[src/rtl/if_stage_pc_pipe.sv]
// if_stage_pc_pipe: fetch-stage state of a 5-stage RV32 pipeline.
// Holds the PC register and the IF/ID pipeline register. The PC advances to
// pc_next unless stalled. The IF/ID register captures instruction, PC and PC+4.
// For IF/ID the priority is flush, then stall, then load.
// Optional feature macro: PERF_CNT_EN adds saturating stall/flush counters.
module if_stage_pc_pipe #(
    parameter int               WIDTH     = 32,
    parameter logic [WIDTH-1:0] RESET_PC  = '0,
    parameter logic [31:0]      NOP_INSTR = 32'h0000_0013
) (
    input  logic             clk,
    input  logic             reset,
    input  logic [WIDTH-1:0] pc_next,
    input  logic             stall_f,
    input  logic             stall_d,
    input  logic             flush_d,
    input  logic [31:0]      instr_f,
    output logic [WIDTH-1:0] pc_f,
    output logic [WIDTH-1:0] pc_plus4_f,
    output logic [31:0]      instr_d,
    output logic [WIDTH-1:0] pc_d,
    output logic [WIDTH-1:0] pc_plus4_d,
    output logic             valid_d
`ifdef PERF_CNT_EN
    ,
    output logic [31:0]      stall_cnt,
    output logic [31:0]      flush_cnt
`endif
);

    localparam logic [WIDTH-1:0] PC_STEP = WIDTH'(4);

    logic [WIDTH-1:0] pc_f_q, pc_f_d;
    logic [31:0]      instr_d_q, instr_d_d;
    logic [WIDTH-1:0] pc_d_q, pc_d_d;
    logic [WIDTH-1:0] pc_plus4_d_q, pc_plus4_d_d;
    logic             valid_d_q, valid_d_d;

    // Sequential PC; wrap-around past the top of the address space is silent.
    assign pc_plus4_f = pc_f_q + PC_STEP;

    // Next-PC select: hold when the fetch stage is stalled.
    always_comb begin
        pc_f_d = pc_f_q;
        if (!stall_f) begin
            pc_f_d = pc_next;
        end
    end

    // IF/ID next-state: a flush wins over a stall, and a stall wins over a load.
    always_comb begin
        instr_d_d    = instr_d_q;
        pc_d_d       = pc_d_q;
        pc_plus4_d_d = pc_plus4_d_q;
        valid_d_d    = valid_d_q;
        if (flush_d) begin
            instr_d_d    = NOP_INSTR;
            pc_d_d       = '0;
            pc_plus4_d_d = '0;
            valid_d_d    = 1'b0;
        end else if (!stall_d) begin
            instr_d_d    = instr_f;
            pc_d_d       = pc_f_q;
            pc_plus4_d_d = pc_plus4_f;
            valid_d_d    = 1'b1;
        end
    end

    // PC and IF/ID registers; reset immediately loads a bubble and RESET_PC.
    always_ff @(posedge clk or posedge reset) begin
        if (reset) begin
            pc_f_q       <= RESET_PC;
            instr_d_q    <= NOP_INSTR;
            pc_d_q       <= '0;
            pc_plus4_d_q <= '0;
            valid_d_q    <= 1'b0;
        end else begin
            pc_f_q       <= pc_f_d;
            instr_d_q    <= instr_d_d;
            pc_d_q       <= pc_d_d;
            pc_plus4_d_q <= pc_plus4_d_d;
            valid_d_q    <= valid_d_d;
        end
    end

    assign pc_f       = pc_f_q;
    assign instr_d    = instr_d_q;
    assign pc_d       = pc_d_q;
    assign pc_plus4_d = pc_plus4_d_q;
    assign valid_d    = valid_d_q;

`ifdef PERF_CNT_EN
    logic [31:0] stall_cnt_q, stall_cnt_d;
    logic [31:0] flush_cnt_q, flush_cnt_d;

    // Counter increments. A flush takes precedence, so a flushed cycle does
    // not count as a stall. Both counters stick at all-ones.
    always_comb begin
        stall_cnt_d = stall_cnt_q;
        flush_cnt_d = flush_cnt_q;
        if (stall_d && !flush_d && (stall_cnt_q != 32'hFFFF_FFFF)) begin
            stall_cnt_d = stall_cnt_q + 32'd1;
        end
        if (flush_d && (flush_cnt_q != 32'hFFFF_FFFF)) begin
            flush_cnt_d = flush_cnt_q + 32'd1;
        end
    end

    // Counter registers.
    always_ff @(posedge clk or posedge reset) begin
        if (reset) begin
            stall_cnt_q <= '0;
            flush_cnt_q <= '0;
        end else begin
            stall_cnt_q <= stall_cnt_d;
            flush_cnt_q <= flush_cnt_d;
        end
    end

    assign stall_cnt = stall_cnt_q;
    assign flush_cnt = flush_cnt_q;
`else
    // Performance counters not built in this configuration.
`endif

endmodule
[config.mk]
export PLATFORM = asap7
export DESIGN_NAME = if_stage_pc_pipe
export DESIGN_NICKNAME = d
export VERILOG_FILES = /design/src/rtl/if_stage_pc_pipe.sv
export SDC_FILE = /design/constraint.sdc
export NUM_CORES = 1
export LEC_CHECK = 0
export ABC_CLOCK_PERIOD_IN_PS = 300
export BUFFER_PORTS_ARGS = -buffer_cell BUFx2_ASAP7_75t_R
export CAP_MARGIN = 40
export CELL_PAD_IN_SITES_DETAIL_PLACEMENT = 1
export CELL_PAD_IN_SITES_GLOBAL_PLACEMENT = 1
export CORE_ASPECT_RATIO = 1.75
export CORE_MARGIN = 1.2
export CORE_UTILIZATION = 35
export CORNER = BC
export DETAILED_ROUTE_END_ITERATION = 8
export PLACE_DENSITY = 0.74
export SYNTH_ARGS = -nofsm -noshare
export SYNTH_HDL_FRONTEND = slang
export SYNTH_SLANG_ARGS = --single-unit
[constraint.sdc]
# times in ps, capacitances in fF
create_clock -name clk -period 300 [get_ports clk]
set_clock_uncertainty 5 [all_clocks]
set_input_delay 0 -clock clk [delete_from_list [all_inputs] [get_ports clk]]
set_output_delay 0 -clock clk [all_outputs]
set_load 0.5 [all_outputs]
* Yosys cells after proc, flatten, opt, wreduce, memory -nomap -nowiden
Cells that the tools add are included.
Operators by class: add/sub/neg operators 1, multiply operators 0, div/mod/pow operators 0, magnitude comparators 0, equal/unequal tests 1, shifts and indexed selects 0, muxes and demuxes 8, bitwise logic cells 0, reductions and logical operators 0
Operators with widths (number):
- 32-bit 2-to-1 mux | 6
- 32-bit by 3-bit adder with 32-bit output (second input constant) | 1
- 1-bit 2-to-1 mux | 2
- 2-bit by 1-bit inequality test with 1-bit output (second input constant) | 1
Storage, ports and cells: register bits 129, bits in latches 0, memory bits (writable) 0, ROM bits 0, input port bits 69, output and inout port bits 161, logic and storage cells 15, memories kept 0

* Longest topological paths before layout
Gate-level depths: netlist (run 1).
word-level depth 3, depth in mapped cells 8, depth with buffers taken out 5

* Worst setup path before layout (run 1)
Ideal clock, no wire load.
kind register to register, start register pc_f_q[2] (netlist: pc_f[2]), end register pc_plus4_d_q[19] (netlist: pc_plus4_d[19]), setup time 14.7 ps, data arrival time 216.4 ps, data required time 280.3 ps, slack 63.9 ps, stages on the path, launching flop included 9, path buffers 3, period minus slack after synthesis 236.1 ps, path through DFFASRHQNx1 -> OR5x1 -> BUFx6f -> OR3x1 -> BUFx6f -> BUFx4f -> OR5x1 -> OAI21x1 -> AO21x1
Between the ends: longest elaborated chain between the ends 3
Ends and longest elaborated chain:
- start: declaration | line 33 | logic [WIDTH-1:0] pc_f_q, pc_f_d;
- start signal: assignment | line 78 | pc_f_q <= pc_f_d;
- 32-bit by 3-bit adder with 32-bit output | line 40 | assign pc_plus4_f = pc_f_q + PC_STEP;
- 32-bit 2-to-1 mux | line 61 | end else if (!stall_d) begin
- 32-bit 2-to-1 mux | line 56 | if (flush_d) begin
- end signal: assignment | line 81 | pc_plus4_d_q <= pc_plus4_d_d;
- end: declaration | line 36 | logic [WIDTH-1:0] pc_plus4_d_q, pc_plus4_d_d;
Every way passes these cells. The select of a mux whose other input is x is not followed. A chain may end at the register's enable or synchronous reset.

* Worst setup path after layout (run 1)
start register pc_f_q[9] (netlist: pc_f[9]), end output pc_plus4_f[31]
Between the ends: longest elaborated chain between the ends 1
Ends and longest elaborated chain:
- 32-bit by 3-bit adder with 32-bit output | line 40
- end: declaration | line 19 | output logic [WIDTH-1:0] pc_plus4_f,
Every way passes these cells.

==> metrics.md, run 1 <==
| Metric | Value |
|---|---|
| Complex-gate fraction of the synthesized area | 0.1605 |
| Die ar. | approximately 360 µm² |
| Most used cell, CP | OR4x1 |
| Max Fclk | 3.425 GHz |
| Worst path required time | around 300 ps |
| Int Pwr | between 1 and 1.5 mW |
| Most common cell after layout, fill and taps aside | BUFx2 |
| Row count | 79 |
| Adder-cell share of the synthesized area | 0 |
| Final setup violation count | 0 |
| Setup CP Type | reg2out |
| Drt total wl | 3290 µm |
| Syn avg cell area | 0.1395 µm² |
| Area growth, synth to finish | 57.67% |
| Crit path cell chain | OR4x1 -> OR3x2 -> OR4x1 -> OR3x1 -> AND2x2 -> BUFx2 |
| TritonRoute pass-1 iters | 4 |
| Hpwl dp | 2029 µm |
| Reg clk slew, reported paths | 9 ps |
| Post-synthesis cell count | 678 |
| Routed Antenna Nets | 0 |
| Seq/Total Area, Yosys | 0.5092 |
| Sequential power share | 0.285 |
| Drt drc | 0 |
| Vias in the first global route | 8339 |
| Sw Share | 0.2685 |
| Slowest stage delay, CP | around 57 ps |
| Hold Path Class | in2reg |
| Worst-skew pair later-pin latency | 59 ps |
| Crit end category | output pin |
| Pin count of the biggest net entering global routing | 83 |
| Asr flop ratio synth | 1.000 |
| Yosys reg bits | approximately 130 |
| Ys flop type | DFFASRHQNx1 |
| Max-Cap Viols | 0 |
| TritonCTS Sinks | 127 |
| CP startpoint kind | flip-flop |
| CTS H-Tree Depth | 4 |
| CTS Buf Count | 17 |
| Clk pwr share | 0.489 |
| First-pass GRT wire length | between 4000 and 5000 µm |
| PortBufs | approximately 230 |
| Place WS | between 50 and 60 ps |
| GPL Wtd Cong | roughly 0.55 |
| Largest family of logic cells by synthesized area | simple AND/OR/NAND/NOR gates |
| Die width | roughly 15 µm |
| Simple-gate share of the synthesized area | 0.2020 |
| Fillers | 2065 |
| Worst Path Max Fanout | 9 |
| Fin. Hold Viols | 0 |
| Die Ht | around 24 µm |
| Clock root cell | BUFx8 |
| Post-synthesis xor/xnor area fraction | 0.02884 |
| Antenna cell count | 0 |
| Routed wire per std cell | roughly 2.2 µm |
| Core ar. | 263.8 µm² |
| Sw Pwr | approximately 0.53 mW |
| I/O pins | 230 |
| Setup slack, reg-to-reg | 54 ps |
| Iteration-0 DRC Markers | around 170 |
| Final worst slack | 8.003 ps |
| Grt ovf | 0 |
| CP bufs+invs | 1 |
| LEAKAGE | 77.53 nW |
| Layout cell share with drive strength beyond 1 | 0.5651 |
| Tmin final | 292.0 ps |
| RSZ-0062 raised after global routing | false |
| Mapped cell area | roughly 95 µm² |
| Final period util | 0.9733 |
| Status | complete, no violations |
| Initial Util | 0.3585 |
| Most frequent cells in the layout | BUFx2 (534), INVx1 (132), DFFASRHQNx1 (127), TIEHIx1 (127), AND2x2 (72) |
| Setup TNS Final | 0 ps |
| Max VDD drop | 4906 µV |
| Vias per cell | slightly below 6 |
| Cell variety after synth | 29 |
| CP top delay family | simple AND/OR/NAND/NOR gates |
| Final Slew Violations | 0 |
| Via count | 8898 |
| Headroom to the max-slew limit | 0.3779 |
| Final Net Count | about 1400 |
| Share of total power in combinational logic | 0.227 |
| Worst path slowest cell | DFFASRHQNx1 |
| Clock Path Buffers | 2 |
| WP data arrival | 287 ps |
| CTS tree | done |
| Yosys warns | 1 |
| Worst-Margin Slew | 199.1 ps |
| Tot GR Track Use | 0.1049 |
| Pwr Density | about 13000 mW/mm² |
cells in the mapped netlist (2+ instances only):
| master | number | share of area |
|---|---|---|
| AO221x1 | 6 | 0.0093 |
| INVx1 | 133 | 0.062 |
| BUFx6f | 2 | 0.0031 |
| BUFx2 | 43 | 0.033 |
| OR5x1 | 5 | 0.0062 |
| NAND2x1 | 71 | 0.066 |
| OA211x2 | 34 | 0.042 |
| DFFASRHQNx1 | 127 | 0.51 |
| AND4x1 | 3 | 0.0032 |
| AO21x1 | 35 | 0.032 |
| AO32x1 | 6 | 0.0074 |
| AND2x2 | 72 | 0.067 |
| OR4x1 | 7 | 0.0076 |
| AOI21x1 | 2 | 0.0025 |
| OR2x2 | 9 | 0.0083 |
| AND3x1 | 8 | 0.0074 |
| AO22x1 | 9 | 0.012 |
| OR3x1 | 23 | 0.021 |
| OA21x2 | 39 | 0.042 |
| NOR2x1 | 14 | 0.013 |
| XNOR2x2 | 16 | 0.027 |
| OAI21x1 | 7 | 0.0086 |
worst register-to-register path: cells and delay by family, from the launching register on:
family | cells | stage delay, ps
flops | 1 | 57
compound gates | 2 | 32
buf+inv | 2 | 41
simple gates | 3 | 95
layer usage:
| layer | track usage | routed length, µm |
|---|---|---|
| M4 | 0.03725 | 290 |
| M6 | 0 | 0 |
| M2 | 0.1996 | 1075 |
| M3 | 0.2373 | 1789 |
| M7 | 0 | 0 |
| M5 | 0.03412 | 135 |
power groups by stage:
stage | registers [mW] | logic (mW) | clock network [mW]
floorplan | 0.569 | 0.219 | 0
global placement | 0.574 | 0.340 | 0
detailed placement | 0.574 | 0.344 | 0
CTS | 0.566 | 0.424 | 0.982
global route | 0.569 | 0.474 | 1.01
finish | 0.567 | 0.452 | 0.973
metrics by stage:
step / instances / util / cell area [µm²] / power, mW / hold slack (ps)
detailed placement: 1159 / 0.4530 / 119.5 / 0.9182 / 4.500
finish: 1494 / 0.5652 / 149.1 / 1.991 / 6.099
global placement: 1158 / 0.4518 / 119.2 / 0.9141 / 10.98
global route: 1494 / 0.5652 / 149.1 / 2.048 / 4.011
CTS: 1431 / 0.5475 / 144.4 / 1.972 / -17.55
floorplan: 804 / - / 100.1 / 0.7885 / -0.5725
worst paths after layout:
check	startpoint	end	cells after the start
worst min register to register	pc_plus4_d[18]$_DFFE_PP0P_	pc_plus4_d[18]$_DFFE_PP0P_	1
worst max-delay path	pc_f[9]$_DFFE_PP0N_	pc_plus4_f[31]	6
worst max register to register	pc_f[9]$_DFFE_PP0N_	pc_plus4_d[22]$_DFFE_PP0P_	7
worst min-delay path	flush_d	pc_plus4_d[19]$_DFFE_PP0P_	6
max in group asynchronous	reset	instr_d[28]$_DFFE_PP0P_	9
min in group asynchronous	reset	instr_d[2]$_DFFE_PP0P_	7
state kept, by name (all words and copies together) (netlist names):
name	flops
pc_plus4_d	30
pc_d	32
valid_d	1
instr_d	32
pc_f	32
logic make-up after synthesis:
group | Yosys count
xor+xnor | 17
other cells | 1
flops | 127
compound gates | 140
simple gates | 214
buf+inv | 179
cell type report:
class | count | area [µm²] | area share
Timing Repair Buffer | 546 | 40.47 | 0.2715
Clock inverter | 2 | 0.1458 | 0.0009780
Sequential cell | 127 | 48.14 | 0.3229
Tie cell | 127 | 5.555 | 0.03726
Inverter | 133 | 5.847 | 0.03922
Multi-Input combinational cell | 371 | 37.05 | 0.2485
Clock buffer | 30 | 7.261 | 0.04870
Tap cell | 158 | 4.607 | 0.03090
what timing repair did:
item | 4_1_cts | 5_1_grt
setup buffers | 1 | 3
gates resized for setup | 1 | 2
endpoints found under the hold margin | 157 | 30
setup endpoints to repair | 2 | 2
pin swaps | 0 | 0
hold buffers | 239 | 60
Power figures use the tool's default switching activity.
==> run 2: changes to the inputs <==
--- a/config.mk
+++ b/config.mk
@@ -8,14 +8,12 @@
 export ABC_CLOCK_PERIOD_IN_PS = 300
 export BUFFER_PORTS_ARGS = -buffer_cell BUFx2_ASAP7_75t_R
 export CAP_MARGIN = 40
-export CELL_PAD_IN_SITES_DETAIL_PLACEMENT = 1
-export CELL_PAD_IN_SITES_GLOBAL_PLACEMENT = 1
 export CORE_ASPECT_RATIO = 1.75
 export CORE_MARGIN = 1.2
 export CORE_UTILIZATION = 35
 export CORNER = BC
 export DETAILED_ROUTE_END_ITERATION = 8
-export PLACE_DENSITY = 0.74
+export PLACE_DENSITY = 0.6
 export SYNTH_ARGS = -nofsm -noshare
 export SYNTH_HDL_FRONTEND = slang
 export SYNTH_SLANG_ARGS = --single-unit
==> run 2 against run 1 <==
Hold slack worse by 4.1 ps. Register-to-register slack gained 10 ps. Final cell count up 0.20%. Highest routed layer unchanged.
==> metrics.md, run 2 (synthesis gave the netlist of run 1 again) <==
| Metric | Value |
|---|---|
| GRT Max-Usage Layer | M3 |
| M2 WL | 1006 µm (-6.4%) |
| Reg2Reg Launch Point | pc_f[4]$_DFFE_PP0N_ |
| Worst-skew pair later-pin latency | 60 ps (about the same) |
| RSZ-0062 raised after global routing | false |
| Routed Antenna Nets | 0 (unchanged) |
| Pin count of the biggest net entering global routing | 49 (-41%) |
| Die ar. | 357.9 µm² (unchanged) |
| Final Slew Violations | 0 (unchanged) |
| Hold Path Sink | pc_f[31]$_DFFE_PP0N_ |
| Max VDD drop | 5025 µV (+2.4%) |
| Setup CP Type | reg2out |
| Fin. Hold Viols | 0 (unchanged) |
| M4 Track Usage GR | 0.03271 (-0.004535) |
| Clock root cell | BUFx8 |
| Multi-input gate area | 37.05 µm² (unchanged) |
| CTS tree | done |
| LEAKAGE | 77.49 nW (about the same) |
| Most frequent cells in the layout | BUFx2 (534), INVx1 (131), DFFASRHQNx1 (127), TIEHIx1 (127), AND2x2 (72) |
| Place WS | 46.09 ps (-9.853 ps) |
| Pwr Density | 13140 mW/mm² (-1.6%) |
| Overall Power | 1.958 mW (-1.7%) |
| WL M3 | 1482 µm (-17%) |
| Worst R2R End | pc_plus4_d[18]$_DFFE_PP0P_ |
| Final worst slack | 9.797 ps (+1.794 ps) |
| Final period util | 0.9673 (-0.005980) |
| Clock Path Buffers | 2 (unchanged) |
| Headroom to the max-slew limit | 0.4902 (+0.1123) |
| GR Util M2 | 0.1883 (-0.01133) |
| Max-Cap Viols | 0 (unchanged) |
| Die width | 14.82 µm (unchanged) |
| Worst path required time | 295 ps (about the same) |
| Int Pwr | 1.433 mW (-1.6%) |
| Status | complete, no violations |
| TritonCTS Sinks | 127 (unchanged) |
| Setup slack, reg-to-reg | 64 ps (+10 ps) |
| Final setup violation count | 0 (unchanged) |
| Clk pwr share | 0.486 (-0.003) |
| Final Net Count | 1396 (+0.29%) |
| Worst Path Max Fanout | 6 (-3) |
| Vias per cell | 5.663 (-4.9%) |
| Fillers | 1384 (-33%) |
| WP data arrival | 285 ps (-2 ps) |
| Max Fclk | 3.446 GHz (+0.62%) |
| Antenna cell count | 0 (unchanged) |
| Worst-Margin Slew | 163.1 ps (-35.94 ps) |
| Hold Path Class | in2reg |
| Grt ovf | 0 (unchanged) |
| Core ar. | 263.8 µm² (unchanged) |
| Post-Place Cell Area | 119.2 µm² (-0.26%) |
| PortBufs | 229 (unchanged) |
| Worst path slowest cell | DFFASRHQNx1 |
| Crit path cell chain | OR5x1 -> BUFx3 -> OR4x2 -> OR3x2 -> OA21x2 -> NOR2x1 -> BUFx2 |
| Vias in the first global route | 7881 (-5.5%) |
| Setup TNS Final | 0 ps (unchanged) |
| TritonRoute pass-1 iters | 4 (unchanged) |
| Initial Util | 0.3585 (unchanged) |
| Layout cell share with drive strength beyond 1 | 0.5668 (+0.001721) |
| Slowest stage delay, CP | 45 ps (-12 ps) |
| Hold path depth | 6 (unchanged) |
| Share of total power in combinational logic | 0.226 (about the same) |
| Via count | 8478 (-4.7%) |
| Hold path start | pc_next[31] |
| Tot GR Track Use | 0.09580 (-0.009089) |
| Area growth, synth to finish | 57.58% (about the same) |
| Sw Pwr | 0.5249 mW (-1.8%) |
| First-pass GRT wire length | 4308 µm (-8.5%) |
| Row count | 79 (unchanged) |
| CTS Buf Count | 17 (unchanged) |
| Routed wire per std cell | 1.916 µm (-13%) |
| Drt total wl | 2868 µm (-13%) |
| Most common cell after layout, fill and taps aside | BUFx2 |
| Iteration-0 DRC Markers | 114 (-32%) |
| CP startpoint kind | flip-flop |
| Sequential Area | 48.14 µm² (unchanged) |
| GRT M3 Usage | 0.2076 (-0.02968) |
| Crit end category | output pin |
| Die Ht | 24.14 µm (unchanged) |
| Tmin final | 290.2 ps (-1.794 ps) |
| I/O pins | 230 (unchanged) |
| Reg clk slew, reported paths | 9 ps (about the same) |
| Sequential power share | 0.288 (+0.003) |
| CTS H-Tree Depth | 4 (unchanged) |
| GPL Wtd Cong | 0.5516 (-0.43%) |
| Routed M4 length | 238 µm (-18%) |
| Drt drc | 0 (unchanged) |
| Sw Share | 0.2682 (-0.0003781) |
| Worst-case reg-to-reg path depth | 6 (-1) |
| Hpwl dp | 1945 µm (-4.1%) |
| Final instance area | 149.0 µm² (about the same) |
## run 2: cell types whose count changed in the layout (fill, tap and decap cells not counted), sizes merged
cell / previous run / this run
BUF: 576 / 578
INV: 135 / 136
## run 2: worst max path at each step
stage / start / end / slack [ps] / cells past startpoint
global placement: pc_f[3]$_DFFE_PP0N_ / pc_plus4_f[25] / 48 / 7
CTS: pc_f[4]$_DFFE_PP0N_ / pc_plus4_f[18] / 2 / 7
detailed placement: pc_f[3]$_DFFE_PP0N_ / pc_plus4_f[25] / 46 / 7
global route: pc_f[11]$_DFFE_PP0N_ / pc_plus4_f[25] / 0.9 / 7
floorplan: pc_f[2]$_DFFE_PP0N_ / pc_plus4_d[19]$_DFFE_PP0P_ / 64 / 8
finish: pc_f[4]$_DFFE_PP0N_ / pc_plus4_f[18] / 10 / 7
## run 2: timing repair
action | CTS | global route
hold buffers | 240 | 61
gates resized for setup | 2 | 1
pin swaps | 1 | 1
hold endpoints to repair | 122 | 31
setup buffers | 3 | 4
endpoints found under the setup margin | 6 | 2
## run 2: final cells by class
cell class,count,area share
Tap cell,158,0.03092
Timing Repair Buffer,550,0.2722
Inverter,133,0.03934
Multi-Input combinational cell,371,0.2487
Sequential cell,127,0.3231
Tie cell,127,0.03728
Clock inverter,3,0.001468
Clock buffer,28,0.04697
## run 2: worst max-delay path, delay by kind of cell, from the launching register on
family | cells | cell delay, ps
AO/OA/AOI/OAI | 1 | 24
buffers and inverters | 2 | 36
AND/OR/NAND/NOR | 4 | 117
flip-flops | 1 | 45
## run 2: power by group through the flow
stage | registers, mW | logic (mW) | clock network (mW)
after floorplan | 0.569 | 0.219 | 0
after global placement | 0.573 | 0.341 | 0
after detailed placement | 0.573 | 0.341 | 0
after CTS | 0.565 | 0.422 | 0.963
after global routing | 0.567 | 0.466 | 0.988
final | 0.564 | 0.442 | 0.952
## run 2: layer usage
layer  vias to the layer above  part of all wire
M2                        4603              0.35
M7                           -                 0
M6                           0                 0
M3                         447              0.52
M4                         116             0.083
M1                        3312                 -
M5                           0             0.049
## run 2: per-stage QoR
stage | util | hold WS, ps | cells
4_1_cts | 0.5466 | -18.12 | 1432
5_1_grt | 0.5649 | 1.320 | 1497
2_1_floorplan | - | -0.5725 | 804
6_report | 0.5649 | 1.968 | 1497
3_3_place_gp | 0.4518 | 11.03 | 1158
3_5_place_dp | 0.4518 | 11.10 | 1158
